==> src/rtl/debug_pkg.sv <==
// Shared command/ack codes and controller state encoding for the
// host-facing debug controller.
package debug_pkg;

    localparam logic [7:0] CMD_RUN  = 8'h01;
    localparam logic [7:0] CMD_STEP = 8'h02;
    localparam logic [7:0] CMD_HALT = 8'h03;
    localparam logic [7:0] CMD_DUMP = 8'h04;

    localparam logic [7:0] ACK_STEP = 8'h02;
    localparam logic [7:0] ACK_HALT = 8'h03;
    localparam logic [7:0] ACK_DONE = 8'hDD;

    localparam logic [2:0] ACK_LEN  = 3'd1;
    localparam logic [2:0] WORD_LEN = 3'd4;

    typedef enum logic [2:0] {
        ST_HALTED,
        ST_RUN,
        ST_STEP,
        ST_ACK,
        ST_DUMP_ADDR,
        ST_DUMP_LATCH,
        ST_DUMP_SEND
    } state_e;

    // Acks reuse the word serializer: the code sits in the MSB lane.
    function automatic logic [31:0] ack_word(input logic [7:0] code);
        return {code, 24'h00_0000};
    endfunction

endpackage

==> src/rtl/tx_word_serializer.sv <==
// Loads up to 4 bytes of a 32-bit word and emits them MSB first over a
// valid/ready byte channel; done flags the final handshake.
module tx_word_serializer (
    input  logic        clk,
    input  logic        rst,
    input  logic        load,
    input  logic [31:0] load_word,
    input  logic [2:0]  load_len,
    input  logic        tx_ready,
    output logic [7:0]  tx_data,
    output logic        tx_valid,
    output logic        done
);

    logic [31:0] shift_q, shift_d;
    logic [2:0]  remaining_q, remaining_d;
    logic        valid_q, valid_d;
    logic        fire;

    always_comb begin
        // NOTE: every always_comb output gets a default first so no path can infer a latch.
        shift_d     = shift_q;
        remaining_d = remaining_q;
        valid_d     = valid_q;
        fire        = valid_q & tx_ready;
        done        = fire && (remaining_q == 3'd1);
        if (load) begin
            shift_d     = load_word;
            remaining_d = load_len;
            valid_d     = 1'b1;
        end else if (fire) begin
            shift_d     = {shift_q[23:0], 8'h00};
            remaining_d = remaining_q - 3'd1;
            valid_d     = (remaining_q != 3'd1);
        end
    end

    // NOTE: sequential state uses non-blocking assignment so all flops update together.
    always_ff @(posedge clk) begin
        if (rst) begin
            shift_q     <= '0;
            remaining_q <= '0;
            valid_q     <= 1'b0;
        end else begin
            shift_q     <= shift_d;
            remaining_q <= remaining_d;
            valid_q     <= valid_d;
        end
    end

    assign tx_data  = shift_q[31:24];
    assign tx_valid = valid_q;

endmodule

==> src/rtl/debug_unit_ctrl.sv <==
// Debug controller: decodes UART command bytes, gates pipeline advance and
// streams the GPRs (and optionally the PC) back to the host while halted.
module debug_unit_ctrl
    import debug_pkg::*;
#(
    parameter bit          DUMP_PC = 1'b1,
    parameter int unsigned CNT_W   = 32
) (
    input  logic             clk,
    input  logic             rst,
    input  logic [7:0]       rx_data,
    input  logic             rx_valid,
    output logic             rx_ready,
    output logic [7:0]       tx_data,
    output logic             tx_valid,
    input  logic             tx_ready,
    output logic             pipe_enable,
    output logic             debug_on,
    output logic [4:0]       debug_read_reg,
    input  logic [31:0]      debug_reg_data,
    input  logic [31:0]      pc_value,
    input  logic             prog_done,
    output logic [CNT_W-1:0] cycle_count
);

    localparam logic [5:0] LAST_INDEX = DUMP_PC ? 6'd32 : 6'd31;

    state_e           state_q, state_d;
    logic [5:0]       index_q, index_d;
    logic             pipe_enable_q, pipe_enable_d;
    logic             debug_on_q, debug_on_d;
    logic [4:0]       debug_read_reg_q, debug_read_reg_d;
    logic             rx_ready_q, rx_ready_d;
    logic [CNT_W-1:0] cycle_count_q, cycle_count_d;

    logic             ser_load;
    logic [31:0]      ser_word;
    logic [2:0]       ser_len;
    logic             ser_done;
    logic             rx_fire;
    logic             end_of_prog;

    assign rx_fire     = rx_valid & rx_ready_q;
    assign end_of_prog = prog_done & pipe_enable_q;

    always_comb begin
        state_d  = state_q;
        index_d  = index_q;
        ser_load = 1'b0;
        ser_word = '0;
        ser_len  = '0;
        unique case (state_q)
            ST_HALTED: begin
                if (rx_fire) begin
                    unique case (rx_data)
                        CMD_RUN:  state_d = ST_RUN;
                        CMD_STEP: state_d = ST_STEP;
                        CMD_HALT: begin
                            state_d  = ST_ACK;
                            ser_load = 1'b1;
                            ser_word = ack_word(ACK_HALT);
                            ser_len  = ACK_LEN;
                        end
                        CMD_DUMP: begin
                            state_d = ST_DUMP_ADDR;
                            index_d = '0;
                        end
                        default: ;
                    endcase
                end
            end
            ST_RUN: begin
                // End of program outranks a HALT arriving on the same edge.
                if (end_of_prog) begin
                    state_d  = ST_ACK;
                    ser_load = 1'b1;
                    ser_word = ack_word(ACK_DONE);
                    ser_len  = ACK_LEN;
                end else if (rx_fire && rx_data == CMD_HALT) begin
                    state_d  = ST_ACK;
                    ser_load = 1'b1;
                    ser_word = ack_word(ACK_HALT);
                    ser_len  = ACK_LEN;
                end
            end
            ST_STEP: begin
                state_d  = ST_ACK;
                ser_load = 1'b1;
                ser_word = ack_word(end_of_prog ? ACK_DONE : ACK_STEP);
                ser_len  = ACK_LEN;
            end
            ST_ACK: begin
                if (ser_done) state_d = ST_HALTED;
            end
            ST_DUMP_ADDR: state_d = ST_DUMP_LATCH;
            ST_DUMP_LATCH: begin
                // RF read data is valid here, one cycle after the address moved.
                state_d  = ST_DUMP_SEND;
                ser_load = 1'b1;
                ser_word = (index_q == 6'd32) ? pc_value : debug_reg_data;
                ser_len  = WORD_LEN;
            end
            ST_DUMP_SEND: begin
                if (ser_done) begin
                    if (index_q == LAST_INDEX) begin
                        state_d = ST_HALTED;
                        index_d = '0;
                    end else begin
                        state_d = ST_DUMP_ADDR;
                        index_d = index_q + 6'd1;
                    end
                end
            end
            default: state_d = ST_HALTED;
        endcase
    end

    // Outputs are registered from the next state so they line up with it.
    always_comb begin
        pipe_enable_d    = (state_d == ST_RUN) || (state_d == ST_STEP);
        rx_ready_d       = (state_d == ST_HALTED) || (state_d == ST_RUN);
        debug_on_d       = (state_d == ST_DUMP_ADDR) || (state_d == ST_DUMP_LATCH) ||
                           (state_d == ST_DUMP_SEND);
        debug_read_reg_d = index_d[4:0];
        cycle_count_d    = cycle_count_q;
        if (pipe_enable_q && (cycle_count_q != '1)) cycle_count_d = cycle_count_q + CNT_W'(1);
    end

    always_ff @(posedge clk) begin
        if (rst) begin
            state_q          <= ST_HALTED;
            index_q          <= '0;
            pipe_enable_q    <= 1'b0;
            debug_on_q       <= 1'b0;
            debug_read_reg_q <= '0;
            rx_ready_q       <= 1'b1;
            cycle_count_q    <= '0;
        end else begin
            state_q          <= state_d;
            index_q          <= index_d;
            pipe_enable_q    <= pipe_enable_d;
            debug_on_q       <= debug_on_d;
            debug_read_reg_q <= debug_read_reg_d;
            rx_ready_q       <= rx_ready_d;
            cycle_count_q    <= cycle_count_d;
        end
    end

    tx_word_serializer u_tx_ser (
        .clk       (clk),
        .rst       (rst),
        .load      (ser_load),
        .load_word (ser_word),
        .load_len  (ser_len),
        .tx_ready  (tx_ready),
        .tx_data   (tx_data),
        .tx_valid  (tx_valid),
        .done      (ser_done)
    );

    assign pipe_enable    = pipe_enable_q;
    assign debug_on       = debug_on_q;
    assign debug_read_reg = debug_read_reg_q;
    assign rx_ready       = rx_ready_q;
    assign cycle_count    = cycle_count_q;

endmodule

==> config.mk <==
export PLATFORM = asap7
export DESIGN_NAME = debug_unit_ctrl
export DESIGN_NICKNAME = d
export VERILOG_FILES = /design/src/rtl/debug_pkg.sv /design/src/rtl/tx_word_serializer.sv /design/src/rtl/debug_unit_ctrl.sv
export SDC_FILE = /design/constraint.sdc
export NUM_CORES = 1
export LEC_CHECK = 0
export ABC_AREA = 1
export ABC_CLOCK_PERIOD_IN_PS = 252
export BUFFER_PORTS_ARGS = -buffer_cell BUFx2_ASAP7_75t_R
export CORE_MARGIN = 1
export CORE_UTILIZATION = 42
export CORNER = BC
export DETAILED_ROUTE_END_ITERATION = 10
export PLACE_DENSITY = 0.69
export SYNTH_ARGS = -nofsm -noshare
export SYNTH_HDL_FRONTEND = slang
export SYNTH_SLANG_ARGS = --single-unit
==> constraint.sdc <==
# times in ps, capacitances in fF
create_clock -name clk -period 252 [get_ports clk]
set_input_delay 75.6 -clock clk [delete_from_list [all_inputs] [get_ports clk]]
set_output_delay 75.6 -clock clk [all_outputs]
set_load 1 [all_outputs]
### Word-level counts from Yosys, hierarchy flattened

Index checks and enable logic that the tools add are counted.

* input port bits: 77
* word-level logic and storage cells: 87
* output and inout port bits: 49
* register bits: 80

* add/sub/neg operators: 3
* multiplexer cells: 36
* bitwise logic cells: 3
* equal/unequal tests: 22
* reductions and logical operators: 13

Operator list (count)
* $mux W32: 4
* $pmux W32 S4: 1
* $mux W26: 3
* $add A32 B1 Y32 const B: 1
* $ne A32 B32 Y1 const B: 1
* $mux W3: 8
* $mux W6: 4
* $pmux W3 S4: 2
* $pmux W3 S7: 1
* $eq A3 B3 Y1 const B: 6
* $eq A8 B2 Y1 const B: 2
* $pmux W6 S2: 1
* $mux W1: 10
* $eq A3 B1 Y1 const B: 3
* $eq A3 B2 Y1 const B: 3
* $eq A8 B1 Y1 const B: 1
* $eq A8 B3 Y1 const B: 1
* $mux W8: 1
* $add A6 B1 Y6 const B: 1
* $eq A6 B6 Y1 const B: 1
* $logic_not A3 Y1: 2
* $logic_or A1 B1 Y1: 4
* $ne A2 B2 Y1 const B: 2
* $reduce_and A4 Y1: 1
* 8 further kinds: 13

### Logic depth before layout (Yosys ltp)

Gate-level depths: netlist of the first run.

* depth after elaboration: 8
* mapped depth: 12
* depth with buffers taken out: 10

### Cells and area by module

A second synthesis of the first run with hierarchy kept.

* cell total of the unflattened synthesis: 700
* area total of the unflattened synthesis: 82.158 um^2

Modules (own cells, without submodules)
* debug_unit_ctrl: cells each 470, seq. area each 12.539 um^2, area an instance 53.698 um^2, times used 1
* tx_word_serializer: cells each 230, seq. area each 10.498 um^2, area an instance 28.460 um^2, times used 1

### Worst setup path after synthesis of the first run

OpenSTA, ideal clock, no wires.

* path type: input to register
* from: input rx_valid
* to: register u_tx_ser.remaining_q[2]
* library setup time: 15.3 ps
* cell stages on the path: 11
* data required time: 236.7 ps
* arrival: 244.5 ps
* path buffers: 1
* slack: -7.9 ps
* cells stage by stage: INVx1 > NOR2x1 > AND3x1 > INVx1 > NOR2x1 > NOR2x1 > NAND2x1 > NOR2x1 > BUFx3 > NAND2x1 > AND3x1

* longest elaborated chain between the ends: 6
* elaborated cells on any way between the ends: 8
* those cells by class: mux (5); bitwise (1); reduce/logical (2)

Ends and longest elaborated chain
* start, declared: line debug_unit_ctrl.sv:12 `input logic rx_valid,`
* $and A1 B1 Y1 (*): line debug_unit_ctrl.sv:43 `assign rx_fire = rx_valid & rx_ready_q;`
* $logic_and A1 B1 Y1: line debug_unit_ctrl.sv:79 `end else if (rx_fire && rx_data == CMD_HALT) begin`
* $mux W1: line debug_unit_ctrl.sv:79
* $mux W1: line debug_unit_ctrl.sv:74 `if (end_of_prog) begin`
* $pmux W1 S3 (*): line debug_unit_ctrl.sv:52 `unique case (state_q)`
* $mux W3 or $reduce_bool A2 Y1 (tied branches)
* end signal, assigned: line tx_word_serializer.sv:46 `remaining_q <= remaining_d;`
* end, declared: line tx_word_serializer.sv:16 `logic [2:0] remaining_q, remaining_d;`

Mark *: on every way between the ends. The rest lies on a longest branch, timed or not.
A chain may end at the register's enable or synchronous reset.

### Final worst setup path of the first run

* from: register cycle_count_q[0] (netlist: cycle_count[0])
* to: register cycle_count_q[19] (netlist: cycle_count[19])

* longest elaborated chain between the ends: 2
* elaborated cells on any way between the ends: 3
* those cells by class: add/sub (1); eq/ne (1); reduce/logical (1)

Ends and longest elaborated chain
* start, declared: line debug_unit_ctrl.sv:34 `logic [CNT_W-1:0] cycle_count_q, cycle_count_d;`
* start signal, assigned: line debug_unit_ctrl.sv:145 `cycle_count_q <= cycle_count_d;`
* branches (longest 2 deep; another with $add A32 B1 Y32)

Several ways; the timed one is not identified.

==> results of run 1 <==
state kept, by name (all words and copies together), names as in the netlist:
name and flops:
cycle_count 32, state_q 3, rx_ready 1, index_q 6, u_tx_ser.tx_valid 1, u_tx_ser.shift_q 32, u_tx_ser.remaining_q 3, pipe_enable 1
logic make-up after synthesis:
kind of cell | after synthesis | synth area share [%]
simple gates | 268 | 32.4
compound gates | 199 | 27.6
buf+inv | 123 | 9.31
flops | 79 | 28.5
xor+xnor | 11 | 2.18
routing by layer:
layer / share of wire, % / routed length (um) / track usage (%)
M7: 0 / 0 / 0
M6: 0 / 0 / 0
M5: 4.6 / 72 / 2.60
M4: 8.0 / 126 / 2.71
M3: 46 / 720 / 14.8
M2: 42 / 660 / 18.7
worst min-delay path by stage:
stage / from / slack [ps] / endpoint / cells after the start
6_report: u_tx_ser.shift_q[29] / 41 / u_tx_ser.shift_q[29] / 1
5_1_grt: u_tx_ser.shift_q[13] / 43 / u_tx_ser.shift_q[13] / 1
4_1_cts: u_tx_ser.shift_q[29] / 41 / u_tx_ser.shift_q[29] / 1
3_5_place_dp: u_tx_ser.shift_q[29] / 40 / u_tx_ser.shift_q[29] / 1
3_3_place_gp: u_tx_ser.shift_q[29] / 40 / u_tx_ser.shift_q[29] / 1
2_1_floorplan: u_tx_ser.shift_q[29] / 39 / u_tx_ser.shift_q[29] / 1
metrics by stage:
stage               utilization (%)  worst slack, ps  std cells
floorplan                         -             2.55        680
global placement               48.9            -8.12        902
detailed placement             48.9            -10.2        902
CTS                            49.9             20.2        918
global route                   49.9             10.5        918
finish                         49.9             18.1        918
synth_stat cells:
master    count  area [um^2]
NAND2x2       6        0.875
AND2x2       27         2.36
OR5x1         1        0.117
BUFx12f       1        0.262
BUFx2        33         2.41
NOR3x2        1        0.292
BUFx4f        2        0.233
XNOR2x2       1        0.160
OA211x2       1        0.117
BUFx3         5        0.437
AND3x4        1        0.204
OAI21x1      41         4.78
AOI21x1      48         5.60
OR4x1         2        0.204
NOR3x1        8         1.28
OR2x2         1       0.0875
INVx3         2        0.146
INVx2         6        0.350
OR3x1         2        0.175
INVx8         1        0.146
NAND2x1      80         7.00
INVx1        69         3.02
AND5x1        2        0.233
AOI211x1     15         2.62
NOR2x2        4        0.583
AO21x1       29         2.54
NOR2x1       96         8.40
OR4x2         1        0.117
NAND3x2       1        0.292
XOR2x2       10         1.60
DFFHQNx1     79         23.0
INVx4         1       0.0875
AND4x1        3        0.306
NAND3x1      12         1.92
OA21x2       65         6.63
AND3x1       20         1.75
BUFx6f        3        0.437
power breakdown:
part | leakage, nW | internal [mW] | switching (mW)
clock | 1.63 | 0.157 | 0.195
sequential | 13.0 | 0.474 | 0.00320
combinational | 49.5 | 0.0392 | 0.0377
total | 64.2 | 0.671 | 0.236
final cells by class:
class	count	area [um^2]	area share, %
clock inverter	6	0.612	0.644
sequential	79	23.0	24.2
inverter	79	3.79	3.99
timing repair buffer	164	12.8	13.5
tap	102	2.97	3.13
clock buffer	10	1.36	1.43
multi-input combinational	478	50.5	53.1
==> out/results.ini, run 1 <==
[global_route]
grt_util_all_layers_pct = 7.92
grt_pass1_wl_mm = 2.58
grt_pass1_vias = 5573
grt.overflow.total = 0
grt_max_degree = 43

[sta]
fin_crit_ps = 234
whs_ps = 41.0
hold_viol = 0
maxSlewViolCount = 0
rsz0062_at_grt = no
setup_viol = 0
worst_slew_pin_slew_ps = 89.6
fin_tns_setup_ps = 0
max_slew_margin_pct = 72.0
fin_worst_skew_ps = 3.41
fmax_mhz = 4280
fin_crit_sh_pct = 92.8

[power_and_ir_drop]
p_leak_nw = 64.2
vdd_drop_max_mv = 3.50
p_per_area_mw_per_mm2 = 9530
power.total_uw = 907

[place]
place_hpwl_mm = 1.29
place_congestion = 0.560
port-buffer-count = 125
dpl_cell_area_um2 = 93.1

[finish]
syn2layout_area_growth_pct = 17.6
diodes = 0
nets = 888
fin_area_um2 = 95.1
fillCellCount = 1038
layout_commonest_cell = BUFx2
final_cell_mix = BUFx2, NOR2x1, NAND2x1, DFFHQNx1, INVx1
drive_gt1_share_pct = 38.6

[synth]
ys_warn_count = 1
ys_ff_latch = 79
ys_types = 37
syn_avg_cell_area_um2 = 0.119
syn_inst = 680
syn_area_um2 = 80.8
synth_nets = 757
ys_seq_area_share_pct = 28.5

[detailed_routing]
drc = 0
drt-initial-drc-count = 63
vias = 5811
dr.pass1.iters = 3
detail-route-antenna-nets = 0
routed_wl_mm = 1.58
vias_per_cell = 6.33
wl_per_cell_um = 1.72

[clocking]
clk_latency_ps = 49
cts_setup_buffers = 0
cts_tree = done
cts.sinks = 79
clockBufferDepth = 2
h-tree-depth = 3
clk_pin_slew_ps = 21
hold_buffers = 0
numCtsBuffers = 9
root_buffer = BUFx4
ctsResizeCount = 0

[worst_setup_path]
worstSetupEndpointType = flip-flop
path_buf_inv = 1
cp_slowest_cell = DFFHQNx1
path_cells = NOR2x2, NAND2x2, NOR3x1, NAND3x1, NOR3x1, AOI21x1, BUFx3, NAND2x1, AOI21x1
crit_type = reg -> reg
critPathLaunch = cycle_count[0]
worstPathArrival_ps = 270
r2r.worst_path.cells = 9
crit_path_end = cycle_count[19]
max_stage_delay_ps = 54
reg2reg_slack_ps = 18
startpoint_type = flip-flop
cp_max_fo = 12
path_delay_family = simple AND/OR/NAND/NOR gates
required_ps = 288
cp.depth = 9
timing.rr.start = cycle_count[0]
rr_endpoint = cycle_count[19]

[floorplanning]
rows = 51
die_x_um = 15.9
die-area_um2 = 252
core_area_um2 = 190
initial_utilization_pct = 42.5
io_pins = 126
fp.dieH_um = 15.9

[min_path]
hp-class = reg -> reg

[run_status]
status = complete, no violations

[flow_run]
max_cap_violations = 0

Note: power is estimated with default switching activity, not from simulation.
==> inputs of run 2 (changes only) <==
--- a/config.mk
+++ b/config.mk
@@ -6,13 +6,12 @@
 export NUM_CORES = 1
 export LEC_CHECK = 0
 export ABC_AREA = 1
-export ABC_CLOCK_PERIOD_IN_PS = 252
 export BUFFER_PORTS_ARGS = -buffer_cell BUFx2_ASAP7_75t_R
 export CORE_MARGIN = 1
-export CORE_UTILIZATION = 42
+export CORE_UTILIZATION = 51
 export CORNER = BC
 export DETAILED_ROUTE_END_ITERATION = 10
-export PLACE_DENSITY = 0.69
+export PLACE_DENSITY = 0.81
 export SYNTH_ARGS = -nofsm -noshare
 export SYNTH_HDL_FRONTEND = slang
 export SYNTH_SLANG_ARGS = --single-unit
==> run 2 against run 1 <==
Against the previous run:
- sequential power barely moved
- total power fell by 3.8%
- global-route usage rose by 1.7 points
- first-iteration DRC count rose by 63%
- critical endpoint is now u_tx_ser.shift_q[22]
==> out/results.ini, run 2 (same netlist as run 1, synthesis figures left out) <==
[place]
place_hpwl_mm = 1.33  ; +3.2%
place_ws_ps = -13.8  ; -3.62 ps
place_congestion = 0.570  ; +1.8%
port-buffer-count = 125  ; unchanged

[clocking]
cts.sinks = 79  ; unchanged
clockBufferDepth = 2  ; unchanged
clk_latency_ps = 50  ; about the same
h-tree-depth = 3  ; unchanged
clk_pin_slew_ps = 22  ; about the same
root_buffer = BUFx4
cts_tree = done
hold_buffers = 0  ; unchanged
ctsResizeCount = 0  ; unchanged
cts_setup_buffers = 0  ; unchanged
numCtsBuffers = 9  ; unchanged

[sta]
worst_slew_pin_slew_ps = 93.9  ; +4.30 ps
setup_slack_ps = 11.4  ; -6.74 ps
fin_worst_skew_ps = 3.94  ; +0.530 ps
max_slew_margin_pct = 70.6  ; -1.3 points
rsz0062_at_grt = no
hold_viol = 0  ; unchanged
maxSlewViolCount = 0  ; unchanged
fmax_mhz = 4160  ; -2.8%
setup_viol = 0  ; unchanged
fin_tns_setup_ps = 0  ; unchanged
fin_crit_sh_pct = 95.5  ; +2.7 points
fin_crit_ps = 241  ; +6.74 ps

[flow_run]
max_cap_violations = 0  ; unchanged

[finish]
final_cell_mix = BUFx2, NOR2x1, NAND2x1, DFFHQNx1, INVx1
syn2layout_area_growth_pct = 17.3
nets = 881  ; -0.79%
layout_commonest_cell = BUFx2
diodes = 0  ; unchanged
drive_gt1_share_pct = 38.1  ; -0.53 points

[global_route]
grt.overflow.total = 0  ; unchanged
grt_pass1_vias = 6032  ; +8.2%
grt_pass1_wl_mm = 2.68  ; +4.0%
grt_util_all_layers_pct = 9.66  ; +1.7 points
grt_max_degree = 43  ; unchanged

[floorplanning]
io_pins = 126  ; unchanged
fp.dieH_um = 14.6  ; -8.1%
initial_utilization_pct = 51.9  ; +9.5 points
die-area_um2 = 213  ; -16%
rows = 46  ; -9.8%
core_area_um2 = 156  ; -18%
die_x_um = 14.6  ; -8.1%

[detailed_routing]
wl_m4_um = 132  ; +4.8%
detail-route-antenna-nets = 0  ; unchanged
wl_m2_um = 604  ; -8.5%
route.m3.wl_um = 794  ; +10%
routed_wl_mm = 1.63  ; +3.0%
vias = 5966  ; +2.7%
vias_per_cell = 6.62  ; +4.6%
drc = 0  ; unchanged
drt-initial-drc-count = 103  ; +63%
dr.pass1.iters = 4  ; +1
wl_per_cell_um = 1.81  ; +5.0%

[worst_setup_path]
worstPathArrival_ps = 276  ; +6 ps
required_ps = 288  ; about the same
worstSetupEndpointType = flip-flop
reg2reg_slack_ps = 11  ; -7 ps
crit_type = reg -> reg
rr_endpoint = u_tx_ser.shift_q[22]
r2r.worst_path.cells = 10  ; +1
startpoint_type = flip-flop
cp_max_fo = 16  ; +4
timing.rr.start = pipe_enable

[min_path]
min_path_cells = 1  ; unchanged
hp-class = reg -> reg
hold_end = u_tx_ser.shift_q[17]
min_from = u_tx_ser.shift_q[17]

[power_and_ir_drop]
p_per_area_mw_per_mm2 = 9200  ; -3.5%
vdd_drop_max_mv = 3.07  ; -12%
p_leak_nw = 63.7  ; -0.70%

[run_status]
status = complete, no violations

run 2: area by class of cell:
| cell class | count | area (um^2) |
|---|---|---|
| inverter | 79 | 3.79 |
| sequential | 79 | 23.0 |
| clock inverter | 7 | 1.40 |
| timing repair buffer | 157 | 12.5 |
| tap | 92 | 2.68 |
| clock buffer | 9 | 0.919 |
| multi-input combinational | 478 | 50.5 |
| fill | 786 | 60.8 |
run 2: power breakdown:
part           leakage [nW]  internal, mW  switching (mW)
registers              13.0         0.474         0.00326
logic                  49.4        0.0396          0.0383
clock network          1.31         0.111           0.206
run 2: worst max path at each step:
stage | start | to | slack (ps) | depth (start not counted)
after floorplan | rx_data[7] | u_tx_ser.remaining_q[2] | 3 | 11
after detailed placement | rx_data[6] | u_tx_ser.shift_q[25] | -14 | 12
after CTS | pipe_enable | u_tx_ser.shift_q[19] | 16 | 10
after global placement | rx_data[6] | u_tx_ser.shift_q[25] | -10 | 12
after global routing | pipe_enable | u_tx_ser.shift_q[22] | 6 | 10
final | pipe_enable | u_tx_ser.shift_q[22] | 11 | 10
run 2: critical path, stage by stage, from the launching register on:
cell,delay [ps]
DFFHQNx1,55
INVx4,18
AND2x2,23
NAND2x1,15
OAI21x1,16
NOR2x2,10
NAND2x1,10
BUFx3,26
INVx4,22
AOI21x1,11
AOI211x1,11
run 2: stage by stage:
step | area [um^2] | hold WS (ps) | std cells | power (mW) | util, %
floorplan | 81.3 | 39.0 | 680 | 0.539 | -
global route | 94.8 | 43.8 | 901 | 0.894 | 60.9
CTS | 94.8 | 42.6 | 901 | 0.875 | 60.9
global placement | 92.5 | 40.6 | 885 | 0.574 | 59.4
detailed placement | 92.5 | 41.6 | 885 | 0.575 | 59.4
finish | 94.8 | 42.5 | 901 | 0.872 | 60.9
run 2: routing by layer:
metal	track usage (%)	part of all wire (%)
M6	0	0
M3	19.6	49
M4	3.27	8.1
M2	20.3	37
M5	3.84	5.8
M7	0	0
==> inputs of run 3 (changes only) <==
--- a/config.mk
+++ b/config.mk
@@ -5,10 +5,9 @@
 export SDC_FILE = /design/constraint.sdc
 export NUM_CORES = 1
 export LEC_CHECK = 0
-export ABC_AREA = 1
 export BUFFER_PORTS_ARGS = -buffer_cell BUFx2_ASAP7_75t_R
 export CORE_MARGIN = 1
-export CORE_UTILIZATION = 51
+export CORE_UTILIZATION = 50
 export CORNER = BC
 export DETAILED_ROUTE_END_ITERATION = 10
 export PLACE_DENSITY = 0.81
==> run 3 against run 2 <==
Against the previous run:
- total power up 6.3%
- sequential share of layout area up 4.3 points
- register-to-register slack better by 4 ps
- worst hold slack worse by 3.5 ps
- first-iteration DRC count up 86%
- highest routed layer unchanged
- final area down 15%
- core utilization up 0.50 points
==> out/results.ini, run 3 <==
[run_status]
status = complete, no violations

[finish]
syn2layout_area_growth_pct = 19.1
layout_commonest_cell = BUFx2
nets = 746  ; -15%
diodes = 0  ; unchanged
drive_gt1_share_pct = 33.1  ; -4.9 points
final_core_util_pct = 61.4  ; +0.50 points
fin_area_um2 = 80.5  ; -15%
final_cell_mix = BUFx2, NAND2x1, DFFHQNx1, INVx1, AO21x1

[floorplanning]
die_x_um = 13.6  ; -6.6%
io_pins = 126  ; unchanged
core_area_um2 = 131  ; -16%
die-area_um2 = 186  ; -13%
rows = 42  ; -8.7%
initial_utilization_pct = 51.6  ; -0.37 points
fp.dieH_um = 13.6  ; -6.6%

[synth]
ys_top_cells_by_count = NAND2x1, DFFHQNx1, INVx1
synth_largest_area_cell = DFFHQNx1
synthTopCellsByArea = DFFHQNx1, NAND2x1, AOI221x1
ys_types = 34  ; -8.1%
syn_area_um2 = 67.6  ; -16%
syn_avg_cell_area_um2 = 0.123  ; +3.2%
ys_ff_latch = 79  ; unchanged
ys_warn_count = 1  ; unchanged
syn_inst = 551  ; -19%
ys_seq_area_share_pct = 34.1  ; +5.6 points
synth_nets = 628  ; -17%
yosysMostFrequentCell = NAND2x1
synthFlopType = DFFHQNx1
synthDominantCellAreaShare_pct = 34.1  ; +5.6 points
ys_async_sr_fraction_pct = 0  ; unchanged

[worst_setup_path]
startpoint_type = flip-flop
crit_path_end = u_tx_ser.shift_q[29]
cp.depth = 7  ; -3
reg2reg_slack_ps = 15  ; +4 ps
rr_endpoint = u_tx_ser.shift_q[29]
path_delay_family = simple AND/OR/NAND/NOR gates
worstPathArrival_ps = 270  ; -6 ps
max_stage_delay_ps = 54  ; about the same
cp_slowest_cell = DFFHQNx1
path_buf_inv = 2  ; -1
timing.rr.start = state_q[1]
worstSetupEndpointType = flip-flop
cp_max_fo = 10  ; -6
critPathLaunch = state_q[1]
path_cells = INVx1, OR3x1, OAI21x1, OR3x2, BUFx3, AO21x1, AOI221x1
r2r.worst_path.cells = 7  ; -3
required_ps = 286  ; -2 ps
crit_type = reg -> reg

[detailed_routing]
drt-initial-drc-count = 192  ; +86%
dr.pass1.iters = 4  ; unchanged
detail-route-antenna-nets = 0  ; unchanged
routed_wl_mm = 1.41  ; -13%
drc = 0  ; unchanged
vias_per_cell = 6.90  ; +4.2%
vias = 5223  ; -12%
wl_per_cell_um = 1.87  ; +3.3%

[place]
place_congestion = 0.560  ; -1.8%
place_hpwl_mm = 1.12  ; -16%
port-buffer-count = 125  ; unchanged
dpl_cell_area_um2 = 78.3  ; -15%
place_ws_ps = -6.01  ; +7.76 ps

[clocking]
clk_latency_ps = 47  ; -2 ps
clk_pin_slew_ps = 18  ; -4 ps
cts_setup_buffers = 0  ; unchanged
clockBufferDepth = 2  ; unchanged
ctsResizeCount = 0  ; unchanged
cts.sinks = 79  ; unchanged
h-tree-depth = 3  ; unchanged
root_buffer = BUFx4
cts_tree = done
numCtsBuffers = 9  ; unchanged
hold_buffers = 0  ; unchanged

[sta]
fmax_mhz = 4230  ; +1.7%
setup_slack_ps = 15.5  ; +4.04 ps
fin_crit_sh_pct = 93.9  ; -1.6 points
fin_crit_ps = 237  ; -4.04 ps
max_slew_margin_pct = 68.5  ; -2.1 points
rsz0062_at_grt = no
fin_worst_skew_ps = 3.07  ; -0.872 ps
worst_slew_pin_slew_ps = 101  ; +6.72 ps
setup_viol = 0  ; unchanged
maxSlewViolCount = 0  ; unchanged
hold_viol = 0  ; unchanged

[global_route]
grt.overflow.total = 0  ; unchanged
grt_pass1_wl_mm = 2.27  ; -15%
grt_pass1_vias = 5152  ; -15%
grt_util_all_layers_pct = 9.59  ; -0.066 points
grt_max_degree = 44  ; +2.3%

[power_and_ir_drop]
power.total_uw = 927  ; +6.3%
p_per_area_mw_per_mm2 = 11500  ; +25%
vdd_drop_max_mv = 5.28  ; +72%
p_leak_nw = 53.1  ; -17%

[min_path]
hp-class = reg -> reg

[flow_run]
max_cap_violations = 0  ; unchanged

## run 3: kinds of logic after synthesis
family	Yosys count	share of synthesized area (%)
and+or+nand+nor	229	31.3
AOI/OAI and AO/OA	123	22.4
buffers and inverters	108	9.43
DFF	79	34.1
xor gates and xnor gates	12	2.85
## run 3: metrics by stage
step                std cells  setup TNS [ps]  hold slack, ps
floorplan                 551           -69.0            36.9
global placement          742           -38.3            38.4
detailed placement        742           -83.9            39.1
CTS                       757               0            39.2
global route              757               0            41.4
finish                    757               0            39.0
## run 3: power by group
part           switching [mW]  internal [mW]
registers             0.00252          0.475
logic                  0.0323         0.0362
clock network           0.162          0.220
total                   0.197          0.730
## run 3: worst min path at each step
| stage | endpoint | cells after the start | start | slack [ps] |
|---|---|---|---|---|
| floorplan | cycle_count[31] | 1 | cycle_count[31] | 37 |
| global route | cycle_count[10] | 1 | cycle_count[10] | 41 |
| finish | cycle_count[31] | 1 | cycle_count[31] | 39 |
| global placement | cycle_count[31] | 1 | cycle_count[31] | 38 |
| detailed placement | cycle_count[31] | 1 | cycle_count[31] | 39 |
| CTS | cycle_count[31] | 1 | cycle_count[31] | 39 |
## run 3: layout make-up
cell class / instances / area, um^2
Fill cell: 679 / 50.5
Multi-Input combinational cell: 364 / 38.2
Sequential cell: 79 / 23.0
Timing Repair Buffer: 154 / 12.0
Inverter: 61 / 2.68
Tap cell: 84 / 2.45
Clock buffer: 15 / 2.17
## run 3: layer usage
metal	vias up	wire length (um)	track usage [%]
M1	2125	-	-
M2	2699	510	20.1
M3	311	675	19.0
M4	88	138	3.39
M5	0	90	4.48
M6	0	0	0
M7	-	0	0
